**config.mk**
```make
export PLATFORM = asap7
export DESIGN_NAME = p2s_shifter
export DESIGN_NICKNAME = d
export VERILOG_FILES = /design/src/rtl/p2s_shifter.sv
export SDC_FILE = /design/constraint.sdc
export NUM_CORES = 1
export LEC_CHECK = 0
export BUFFER_PORTS_ARGS = -buffer_cell BUFx2_ASAP7_75t_R
export CORE_AREA = 1 1 5.3 8.6
export CORNER = BC
export CTS_BUF_LIST = BUFx16f_ASAP7_75t_R
export CTS_CLUSTER_SIZE = 20
export DETAILED_ROUTE_END_ITERATION = 10
export DIE_AREA = 0 0 6.3 9.6
export GPL_ROUTABILITY_DRIVEN = 0
export HOLD_SLACK_MARGIN = 12.0
export PLACE_DENSITY = 0.77
export SETUP_SLACK_MARGIN = 15.0
export SLEW_MARGIN = 25
export SYNTH_ARGS = -nofsm -noshare
export SYNTH_HDL_FRONTEND = slang
export SYNTH_SLANG_ARGS = --single-unit
```
**constraint.sdc**
```tcl
# times in ps, capacitances in fF
create_clock -name clk -period 186 [get_ports clk]
set_clock_uncertainty 10 [all_clocks]
set_input_delay 27.9 -clock clk [delete_from_list [all_inputs] [get_ports clk]]
set_output_delay 27.9 -clock clk [all_outputs]
set_load 2 [all_outputs]
```
**src/rtl/p2s_shifter.sv**
```systemverilog
// Parallel-to-serial transmitter with bit-rate prescaler, serial clock and start/busy/done handshake.
// Define P2S_RX_EN to shift s_in into the vacated bits and expose the received word on rx_data.
module p2s_shifter #(
  parameter int WIDTH = 9,
  parameter int DIV   = 4
) (
  input  logic             clk,
  input  logic             rst_n,
  input  logic             start,
  input  logic [WIDTH-1:0] p_in,
  input  logic             lsb_first,
  input  logic             s_in,
  output logic             s_out,
  output logic             s_clk,
  output logic             busy,
  output logic             done,
  output logic [WIDTH-1:0] rx_data
);

  localparam int CW = $clog2(WIDTH + 1);
  localparam int PW = $clog2(DIV);

  localparam logic [1:0] ST_IDLE  = 2'd0;
  localparam logic [1:0] ST_SHIFT = 2'd1;
  localparam logic [1:0] ST_DONE  = 2'd2;

  logic [1:0]       state_q, state_d;
  logic [WIDTH-1:0] sreg_q, sreg_d;
  logic             lsb_q, lsb_d;
  logic [PW-1:0]    presc_q, presc_d;
  logic [CW-1:0]    bit_q, bit_d;
  logic             fill_bit;

`ifdef P2S_RX_EN
  assign fill_bit = s_in;
`else
  logic unused_s_in;
  assign unused_s_in = s_in;
  assign fill_bit    = 1'b0;
`endif

  always_comb begin
    // NOTE: every variable gets a default here so no path leaves one unassigned (no latches).
    state_d = state_q;
    sreg_d  = sreg_q;
    lsb_d   = lsb_q;
    presc_d = presc_q;
    bit_d   = bit_q;
    case (state_q)
      ST_IDLE: begin
        if (start) begin
          state_d = ST_SHIFT;
          sreg_d  = p_in;
          lsb_d   = lsb_first;
          presc_d = '0;
          bit_d   = '0;
        end
      end
      ST_SHIFT: begin
        if (presc_q == PW'(DIV - 1)) begin
          presc_d = '0;
          bit_d   = bit_q + 1'b1;
          sreg_d  = lsb_q ? {fill_bit, sreg_q[WIDTH-1:1]}
                          : {sreg_q[WIDTH-2:0], fill_bit};
          if (bit_q == CW'(WIDTH - 1)) state_d = ST_DONE;
        end else begin
          presc_d = presc_q + 1'b1;
        end
      end
      ST_DONE: state_d = ST_IDLE;
      default: state_d = ST_IDLE;
    endcase
  end

  // NOTE: sequential state uses non-blocking assignments only; the shift register is
  // reset too, because rx_data and s_out expose it directly after reset.
  always_ff @(posedge clk or negedge rst_n) begin
    if (!rst_n) begin
      state_q <= ST_IDLE;
      sreg_q  <= '0;
      lsb_q   <= 1'b0;
      presc_q <= '0;
      bit_q   <= '0;
    end else begin
      state_q <= state_d;
      sreg_q  <= sreg_d;
      lsb_q   <= lsb_d;
      presc_q <= presc_d;
      bit_q   <= bit_d;
    end
  end

  assign busy  = (state_q == ST_SHIFT);
  assign done  = (state_q == ST_DONE);
  assign s_out = busy & (lsb_q ? sreg_q[0] : sreg_q[WIDTH-1]);
  assign s_clk = busy & (presc_q >= PW'(DIV / 2));

`ifdef P2S_RX_EN
  assign rx_data = busy ? '0 : sreg_q;
`else
  assign rx_data = '0;
`endif

endmodule

```
==> reports/results.txt, run 1 <==
WHS Path Cells: 3
Area Growth Syn to Fin: 44.1%
status: finished, final reports clean
Net Sw Power: 401 uW
biggest area consumer among synthesized cells: DFFASRHQNx1
Clk pwr share: 18.7%
Layout fillers: 160
worst r2r dst: sreg_q[4]
Bufs on Longest Clock Path: 2
CTS root buffer: BUFx16f
starting density of the core: 51.8%
final instance area: 23.2 um^2
FF-to-FF setup slack: 7 ps
H-tree Lvls: 1
Net Sw Frac: 35.9%
largest net degree at the start of global routing: 19
Async SR Flop Fraction: 100%
fmax: 5450 MHz
PwrDens: 48100 nW/um^2
Worst Path Required: 148 ps
Syn Std Cell Area: 16.1 um^2
Final Critical Period: 184 ps
Clock transition at path regs: 8 ps
initial DRC count: 32
number of max-cap violations: 0
num ports: 27
wire length per cell: 1.52 um
DR WL M4: 24 um
Die ar.: 60.5 um^2
ANT nets after route: 0
worst r2r src: state_q[0]
TritonCTS buffer count: 3
vias in the first global route: 1297
via count: 1325
Critical Path End Type: output pin
startpoint class of the critical path: register
Worst Hold Launch: lsb_first
Mean Syn Cell Area: 0.132 um^2
Worst R2R Path Depth: 6
Reg power frac: 28.2%
vias per cell: 5.54
GRT Residual Overflow: 0
Hold Path Class: in -> reg
chip height: 9.60 um
maximum vdd ir drop: 0.0150 V
final count of hold timing violations: 0
Seq/Total Area, Yosys: 42.4%
Gate power share: 53.1%
area of the core: 31.1 um^2
Pleak: 14.4 nW
DRC Markers: 0
ratio of cells with drive above 1 in the final layout: 41.1%
IO Port Bufs: 16
Max Used Layer: M5
Die Width: 6.30 um
hold endpoint: lsb_q
# nets final: 200
synth top area cells: DFFASRHQNx1 42%, NAND2x1 13%, OA21x2 5.7%
Post-Syn Instances: 122
placed wire-length estimate: 259 um
Final period util: 98.7%
max-slew violations: 0
WS Path Type: reg -> out
Pre-antenna DRT Iters: 2
DR WL M3: 212 um
Worst Max-Slew Pin Slew: 61.7 ps
Synth Register Bits: 18
crit-path max FO: 2
worst rel slew slack: 80.7%
P_int: 714 uW
final setup fails: 0
top post-synthesis cells by count: 24 x NAND2x1, 18 x DFFASRHQNx1, 11 x BUFx2
RSZ-0062 raised after global routing: true
M2 Wirelength: 104 um
clk sink count: 18
Cell variety after synth: 22
GR Util All Layers: 7.40%
Warnings, synthesis: 1
first-pass GRT wire length: 562 um
Post-DP Area: 19.8 um^2
diodes inserted: 0
setup_tns: 0 ps
top_reg_cell synth: DFFASRHQNx1
standard-cell rows: 27
most common cell in the netlist: NAND2x1
Yosys top cell area share: 42.4%
CTS tree: built
CP arrival: 146 ps
Worst-Skew Late Latency: 28 ps
Post-Route WL: 363 um
[registers in the layout, indices dropped and copies added (netlist names)]
name	count
bit_q	4
lsb_q	1
presc_q	2
sreg_q	9
state_q	2
[cell families after synthesis]
logic type / after synthesis / synth area share, %
AO/OA/AOI/OAI: 34 / 22.5
buffers and inverters: 25 / 10.8
flip-flops: 18 / 42.4
other: 2 / 0.543
AND/OR/NAND/NOR: 43 / 23.8
[power by group through the flow]
stage	clock [mW]	sequential (mW)	combinational [mW]
CTS	0.210	0.314	0.561
global route	0.215	0.318	0.614
detailed placement	0	0.313	0.484
floorplan	0	0.308	0.407
finish	0.208	0.315	0.592
global placement	0	0.310	0.476
[routing by layer]
| layer | GRT usage, % | vias up |
|---|---|---|
| M7 | 0 | - |
| M6 | 0 | 0 |
| M4 | 1.42 | 24 |
| M1 | - | 500 |
| M5 | 3.32 | 0 |
| M2 | 12.3 | 706 |
| M3 | 18.4 | 95 |
[metrics by stage]
stage	power, mW	util [%]	instances	worst slack (ps)	hold slack, ps
6_report	1.11	74.6	239	2.39	14.3
5_1_grt	1.15	74.6	239	-1.91	13.9
4_1_cts	1.08	72.7	236	3.55	13.5
3_5_place_dp	0.798	63.7	215	8.74	26.0
3_3_place_gp	0.786	63.7	215	9.25	25.7
2_1_floorplan	0.714	-	147	8.86	0.997
[cell usage in the layout, fill, tap and decap left out]
master | synthesis | routed
TIELOx1 | 1 | 9
DFFASRHQNx1 | 18 | 18
BUFx6f | 3 | 7
INVx1 | 10 | 9
AND3x1 | 2 | 2
OR2x6 | 0 | 1
OA211x2 | 6 | 6
OAI22x1 | 2 | 2
INVx3 | 0 | 1
NAND2x2 | 0 | 1
OR4x2 | 0 | 2
BUFx16f | 0 | 3
NAND2x1 | 24 | 23
AND2x4 | 0 | 2
INVx2 | 1 | 2
AND4x1 | 3 | 3
AO21x1 | 9 | 9
OAI21x1 | 4 | 4
AOI21x1 | 3 | 3
BUFx4f | 0 | 1
NOR2x1 | 2 | 2
BUFx3 | 0 | 17
OR4x1 | 2 | 1
BUFx2 | 11 | 22
AND2x2 | 3 | 1
OA21x2 | 9 | 9
OR3x1 | 6 | 6
AO21x2 | 1 | 1
TIEHIx1 | 1 | 18
[timing repair]
| item | in CTS | in global routing |
|---|---|---|
| setup buffers | 7 | 3 |
| gates resized for setup | 9 | 7 |
| hold buffers | 9 | 0 |
| pin swaps | 2 | 2 |
| setup endpoints to repair | 14 | 17 |
| gates cloned | 1 | 0 |
| hold endpoints to repair | 25 | 0 |
[area by class of cell]
| class | count | area (um^2) | share of cell area (%) |
|---|---|---|---|
| multi-input cells | 78 | 7.84 | 33.8 |
| clock inverters | 1 | 0.0583 | 0.251 |
| flip-flops and latches | 18 | 6.82 | 29.4 |
| clock buffers | 3 | 0.962 | 4.15 |
| inverters | 11 | 0.525 | 2.26 |
| repair buffers | 47 | 4.23 | 18.2 |
| well taps | 54 | 1.57 | 6.79 |
| tie cells | 27 | 1.18 | 5.09 |
[worst max path at each step]
stage                from  cells after the start  slack (ps)         to
6_report       state_q[0]                      5           2      s_out
5_1_grt        state_q[0]                      5          -2      s_out
4_1_cts        state_q[0]                      5           4      s_out
3_5_place_dp   state_q[0]                      4           9  sreg_q[4]
3_3_place_gp   state_q[0]                      4           9  sreg_q[2]
2_1_floorplan  presc_q[0]                      5           9  sreg_q[4]
[worst max-delay path, stage by stage, from the launching register on]
cell and delay [ps]:
DFFASRHQNx1 44, BUFx6f 16, INVx3 5, AND2x4 13
OA211x2 25, BUFx3 14
Power figures use the tool's default switching activity.
==> run 2, diff against run 1 <==
--- a/config.mk
+++ b/config.mk
@@ -5,16 +5,17 @@
 export SDC_FILE = /design/constraint.sdc
 export NUM_CORES = 1
 export LEC_CHECK = 0
+export ABC_AREA = 1
 export BUFFER_PORTS_ARGS = -buffer_cell BUFx2_ASAP7_75t_R
-export CORE_AREA = 1 1 5.3 8.6
+export CORE_AREA = 1 1 5.6 9.1
 export CORNER = BC
 export CTS_BUF_LIST = BUFx16f_ASAP7_75t_R
 export CTS_CLUSTER_SIZE = 20
 export DETAILED_ROUTE_END_ITERATION = 10
-export DIE_AREA = 0 0 6.3 9.6
+export DIE_AREA = 0 0 6.6 10.1
 export GPL_ROUTABILITY_DRIVEN = 0
 export HOLD_SLACK_MARGIN = 12.0
-export PLACE_DENSITY = 0.77
+export PLACE_DENSITY = 0.78
 export SETUP_SLACK_MARGIN = 15.0
 export SLEW_MARGIN = 25
 export SYNTH_ARGS = -nofsm -noshare
==> run 2 against run 1 <==
  * First-iteration DRC count up 9.4%
  * Combinational power up 76%
  * Clock power about the same
  * Non-clock buffer count is 4 lower
  * Core utilization down 0.49 points
  * Setup slack worse by 1.1 ps
  * Via count increased by 6.0%
  * Wire length grew 5.2%
  * Maximum frequency fell by 0.57%
  * Critical endpoint unchanged
  * Largest cell class unchanged
  * Highest routed layer unchanged
==> reports/results.txt, run 2 <==
CTS root buffer: BUFx16f
Hold Path Class: in -> reg
# nets final: 220 (+10%)
Most flops, register: sreg_q
first-pass GRT wire length: 643 um (+14%)
via count: 1405 (+6.0%)
Final period util: 99.3% (+0.57 points)
Cell variety after synth: 23 (+4.5%)
worst rel slew slack: 80.2% (-0.56 points)
synth top area cells: DFFASRHQNx1 35%, OAI21x1 13%, NAND2x1 8.6%
area of the core: 35.5 um^2 (+14%)
Post-Route WL: 382 um (+5.2%)
DRC Markers: 0 (unchanged)
RSZ-0062 raised after global routing: true
number of max-cap violations: 0 (unchanged)
Bufs on Longest Clock Path: 2 (unchanged)
Final Critical Period: 185 ps (+1.06 ps)
Worst-Skew Late Latency: 28 ps (about the same)
chip height: 10.1 um (+5.2%)
worst hold margin: 12.6 ps (-1.75 ps)
IO Port Bufs: 16 (unchanged)
final setup fails: 0 (unchanged)
multi-input logic area: 10.3 um^2 (+32%)
Die ar.: 66.7 um^2 (+10%)
largest net degree at the start of global routing: 19 (unchanged)
FF-to-FF setup slack: 4 ps (-3 ps)
num ports: 27 (unchanged)
diodes inserted: 0 (unchanged)
final count of hold timing violations: 0 (unchanged)
Warnings, synthesis: 1 (unchanged)
Synth Register Bits: 18 (unchanged)
Syn Std Cell Area: 19.3 um^2 (+20%)
TritonCTS buffer count: 3 (unchanged)
Mean Syn Cell Area: 0.129 um^2 (-2.0%)
most common cell in the netlist: OAI21x1
final setup margin: 1.33 ps (-1.06 ps)
Area Growth Syn to Fin: 36.6%
Clock transition at path regs: 8 ps (about the same)
top_reg_cell synth: DFFASRHQNx1
wire length per cell: 1.45 um (-4.4%)
PwrDens: 58300 nW/um^2 (+21%)
crit-path max FO: 3 (+1)
vias in the first global route: 1445 (+11%)
Final Core Density: 74.1% (-0.49 points)
GRT Residual Overflow: 0 (unchanged)
Pleak: 13.9 nW (-3.3%)
max reg flops: 9 (unchanged)
placed wire-length estimate: 256 um (-1.1%)
overall power: 1.53 mW (+38%)
H-tree Lvls: 1 (unchanged)
most frequent cells in the layout: 22 x OAI21x1, 18 x INVx1, 18 x DFFASRHQNx1, 18 x TIEHIx1, 16 x BUFx3
maximum vdd ir drop: 0.0202 V (+35%)
FF/Latch Area: 6.82 um^2 (unchanged)
Critical Path End Type: output pin
Post-Syn Instances: 149 (+22%)
Seq/Total Area, Yosys: 35.4% (-7.0 points)
status: finished, final reports clean
pre-CTS worst setup slack: 10.8 ps (+2.02 ps)
Worst Max-Slew Pin Slew: 63.5 ps (+1.80 ps)
top post-synthesis cells by count: 22 x OAI21x1, 19 x NAND2x1, 18 x DFFASRHQNx1, 18 x INVx1, 12 x BUFx2
commonest non-fill, non-tap cell in the layout: OAI21x1
initial DRC count: 35 (+9.4%)
CTS tree: built
max-slew violations: 0 (unchanged)
startpoint class of the critical path: register
standard-cell rows: 29 (+7.4%)
registers with the most flip-flops: sreg_q x9, bit_q x4
biggest area consumer among synthesized cells: DFFASRHQNx1
Yosys top cell area share: 35.4% (-7.0 points)
WS Path Type: reg -> out
ratio of cells with drive above 1 in the final layout: 39.0% (-2.1 points)
ANT nets after route: 0 (unchanged)
fmax: 5420 MHz (-0.57%)
starting density of the core: 54.2% (+2.5 points)
GR Util All Layers: 7.68% (+0.28 points)
Die Width: 6.60 um (+4.8%)
vias per cell: 5.34 (-3.6%)
clk sink count: 18 (unchanged)
Async SR Flop Fraction: 100% (unchanged)
CP arrival: 147 ps (about the same)
Layout fillers: 180 (+13%)
Pre-antenna DRT Iters: 2 (unchanged)
Worst Path Required: 148 ps (about the same)
==> run 2: area by class of cell <==
type | count | area share [%]
Sequential cell | 18 | 25.9
Tap cell | 58 | 6.43
Clock buffer | 3 | 3.66
Inverter | 20 | 3.77
Tie cell | 27 | 4.49
Multi-Input combinational cell | 93 | 39.3
Clock inverter | 1 | 0.222
Timing Repair Buffer | 43 | 16.2
==> run 2: cell families (layout without fill, tap and decap cells) <==
kind of cell	count (synthesis)	after routing	synth area share, %
simple gates	44	44	23.2
other cells	2	27	0.454
compound gates	49	49	28.1
buf+inv	36	67	12.9
flops	18	18	35.4
==> run 2: report_power, final <==
| group | internal [mW] | leakage, nW | switching [mW] |
|---|---|---|---|
| sequential | 0.232 | 1.99 | 0.0547 |
| clock | 0.149 | 1.01 | 0.0616 |
| combinational | 0.464 | 10.9 | 0.573 |
| total | 0.844 | 13.9 | 0.689 |
==> run 2: worst max-delay path: stages, from the launching register on <==
cell and delay (ps):
DFFASRHQNx1 42, BUFx6f 17, INVx6 6, NOR2x2 8
OA21x2 16, OA21x2 16, BUFx3 13
==> run 2: through the flow <==
stage / std cells / TNS [ps] / area (um^2)
after floorplan: 174 / 0 / 20.4
after global placement: 241 / 0 / 22.5
after detailed placement: 241 / 0 / 22.5
after CTS: 257 / -1.83 / 25.7
after global routing: 263 / -4.62 / 26.3
final: 263 / 0 / 26.3
==> run 2: per-layer routing <==
metal	global-route usage [%]	wire length (um)	vias to the layer above
M6	0	0	0
M7	0	0	-
M5	2.71	16	0
M4	1.87	24	20
M1	-	-	547
M2	13.4	112	757
M3	18.6	229	81
==> run 2: worst paths after layout <==
check | from | cells past startpoint | end
setup reg to reg | state_q[1] | 7 | sreg_q[5]
setup / recovery | state_q[1] | 6 | s_out
max in group asynchronous | rst_n | 3 | sreg_q[3]
hold / removal | p_in[5] | 4 | sreg_q[5]
min in group asynchronous | rst_n | 3 | sreg_q[2]
hold reg to reg | presc_q[0] | 1 | presc_q[0]
==> run 2: repair_timing <==
item	in CTS	in global routing
endpoints found under the setup margin	18	21
hold buffers	3	0
resized for setup	29	3
hold endpoints to repair	19	0
setup buffers	6	6
gates cloned	3	0
pin swaps	3	2
==> run 3, diff against run 2 <==
--- a/config.mk
+++ b/config.mk
@@ -16,7 +16,6 @@
 export GPL_ROUTABILITY_DRIVEN = 0
 export HOLD_SLACK_MARGIN = 12.0
 export PLACE_DENSITY = 0.78
-export SETUP_SLACK_MARGIN = 15.0
 export SLEW_MARGIN = 25
 export SYNTH_ARGS = -nofsm -noshare
 export SYNTH_HDL_FRONTEND = slang
==> run 3 against run 2 <==
  * Global-route usage fell by 0.84 points
  * Maximum frequency is essentially flat
  * Via count is 2.3% lower
  * Combinational power down 18%
  * Sequential share of layout area rose by 1.6 points
  * Clock power barely moved
  * Final cell count shrank 1.5%
  * Wire length is 7.3% lower
  * Register-to-register slack gained 2 ps
  * Non-clock buffer count decreased by 4
  * Die area unchanged
  * Core utilization shrank 4.2 points
==> reports/results.txt, run 3 (synthesized netlist as in run 2, its figures left out) <==
Worst Path Required: 148 ps (about the same)
final setup fails: 0 (unchanged)
GRT Residual Overflow: 0 (unchanged)
WS Path Type: reg -> out
Clock transition at path regs: 9 ps (about the same)
CTS root buffer: BUFx16f
hold endpoint: sreg_q[4]
M2 usage: 12.2% (-1.2 points)
DRC Markers: 0 (unchanged)
P_int: 732 uW (-13%)
commonest non-fill, non-tap cell in the layout: OAI21x1
max-slew violations: 0 (unchanged)
worst rel slew slack: 81.3% (+1.1 points)
Most flops, register: sreg_q
setup_tns: 0 ps (unchanged)
GR Layer Usage M4: 1.74% (-0.13 points)
startpoint class of the critical path: register
standard-cell rows: 29 (unchanged)
num ports: 27 (unchanged)
Gate power share: 62.9% (-4.7 points)
diodes inserted: 0 (unchanged)
Final Critical Period: 185 ps (-0.128 ps)
vias in the first global route: 1354 (-6.3%)
fmax: 5420 MHz (about the same)
H-tree Lvls: 1 (unchanged)
Hold Path Class: in -> reg
PwrDens: 54700 nW/um^2 (-6.1%)
status: finished, final reports clean
# nets final: 216 (-1.8%)
Net Sw Power: 626 uW (-9.2%)
FF-to-FF setup slack: 6 ps (+2 ps)
ANT nets after route: 0 (unchanged)
largest net degree at the start of global routing: 19 (unchanged)
WHS Path Cells: 4 (unchanged)
Net Sw Frac: 46.1% (+1.1 points)
Die ar.: 66.7 um^2 (unchanged)
RSZ-0062 raised after global routing: true
via count: 1373 (-2.3%)
IO Port Bufs: 16 (unchanged)
CTS tree: built
Pleak: 12.2 nW (-12%)
initial DRC count: 36 (+2.9%)
Worst R2R Path Depth: 7 (unchanged)
Bufs on Longest Clock Path: 2 (unchanged)
TritonCTS buffer count: 3 (unchanged)
Reg power frac: 21.7% (+3.0 points)
registers with the most flip-flops: sreg_q x9, bit_q x4
GR Util All Layers: 6.84% (-0.84 points)
Worst-Skew Late Latency: 29 ps (about the same)
Worst Hold Launch: p_in[4]
number of max-cap violations: 0 (unchanged)
M3 usage: 16.3% (-2.3 points)
Critical Path End Type: output pin
first-pass GRT wire length: 581 um (-9.6%)
chip height: 10.1 um (unchanged)
starting density of the core: 54.2% (unchanged)
vias per cell: 5.30 (-0.77%)
Worst Max-Slew Pin Slew: 59.8 ps (-3.65 ps)
placed wire-length estimate: 271 um (+6.2%)
final count of hold timing violations: 0 (unchanged)
Post-Route WL: 354 um (-7.3%)
maximum vdd ir drop: 0.0217 V (+7.4%)
overall power: 1.36 mW (-11%)
crit-path max FO: 4 (+1)
Die Width: 6.60 um (unchanged)
max reg flops: 9 (unchanged)
most frequent cells in the layout: 22 x OAI21x1, 20 x BUFx3, 19 x NAND2x1
CP arrival: 147 ps (about the same)
GR peak layer: M3
wire length per cell: 1.37 um (-5.9%)
Clk pwr share: 15.4% (+1.7 points)
ratio of cells with drive above 1 in the final layout: 34.3% (-4.7 points)
Pre-antenna DRT Iters: 2 (unchanged)
worst r2r src: state_q[1]
clk sink count: 18 (unchanged)
Area Growth Syn to Fin: 28.8%
worst r2r dst: sreg_q[2]
Final period util: 99.2% (about the same)
area of the core: 35.5 um^2 (unchanged)
-- run 3: power groups by stage --
| stage | Sequential [mW] | Clock [mW] | Combinational, mW |
|---|---|---|---|
| 6_report | 0.295 | 0.210 | 0.854 |
| 5_1_grt | 0.299 | 0.215 | 0.890 |
| 4_1_cts | 0.295 | 0.211 | 0.790 |
| 3_5_place_dp | 0.301 | 0 | 0.768 |
| 3_3_place_gp | 0.299 | 0 | 0.756 |
| 2_1_floorplan | 0.283 | 0 | 0.709 |
-- run 3: metal layers --
metal	up-vias	wire length, um	part of all wire (%)
M1	539	-	-
M2	740	100	28
M3	78	205	58
M4	16	29	8.2
M5	0	17	4.8
M6	0	0	0
M7	-	0	0
-- run 3: final cells by class --
type | instances | area (um^2)
Sequential cell | 18 | 6.82
Timing Repair Buffer | 39 | 3.21
Inverter | 20 | 0.962
Multi-Input combinational cell | 93 | 9.93
Clock buffer | 3 | 0.962
Tie cell | 27 | 1.18
Tap cell | 58 | 1.69
Clock inverter | 1 | 0.0583
Fill cell | 191 | 10.7
-- run 3: critical path, stage by stage, from the launching register on --
cell	delay [ps]
DFFASRHQNx1	51
INVx5	9
NOR2x2	11
OA21x2	18
OA21x2	16
BUFx3	13
-- run 3: repair_timing --
action,in CTS,in global routing
hold endpoints to repair,19,0
hold buffers,3,0
gates resized for setup,2,0
setup endpoints to repair,3,7
setup buffers,2,9
pin swaps,0,1
-- run 3: through the flow --
stage / util [%] / hold slack, ps / instances / area (um^2) / worst slack [ps]
2_1_floorplan: - / 0.997 / 174 / 20.4 / 0.0111
3_3_place_gp: 63.7 / 26.9 / 242 / 22.6 / 8.88
3_5_place_dp: 63.7 / 26.7 / 242 / 22.6 / 7.77
4_1_cts: 67.7 / 12.8 / 250 / 24.0 / -4.77
5_1_grt: 69.9 / 13.6 / 259 / 24.8 / -2.55
6_report: 69.9 / 12.3 / 259 / 24.8 / 1.46
-- run 3: worst max path at each step --
stage | from | to | slack [ps] | cells past startpoint
floorplan | state_q[0] | presc_q[1] | 0.01 | 5
global placement | state_q[1] | state_q[0] | 9 | 7
detailed placement | state_q[1] | state_q[0] | 8 | 7
CTS | state_q[1] | s_out | -5 | 5
global route | state_q[0] | s_out | -3 | 4
finish | state_q[1] | s_out | 1 | 5
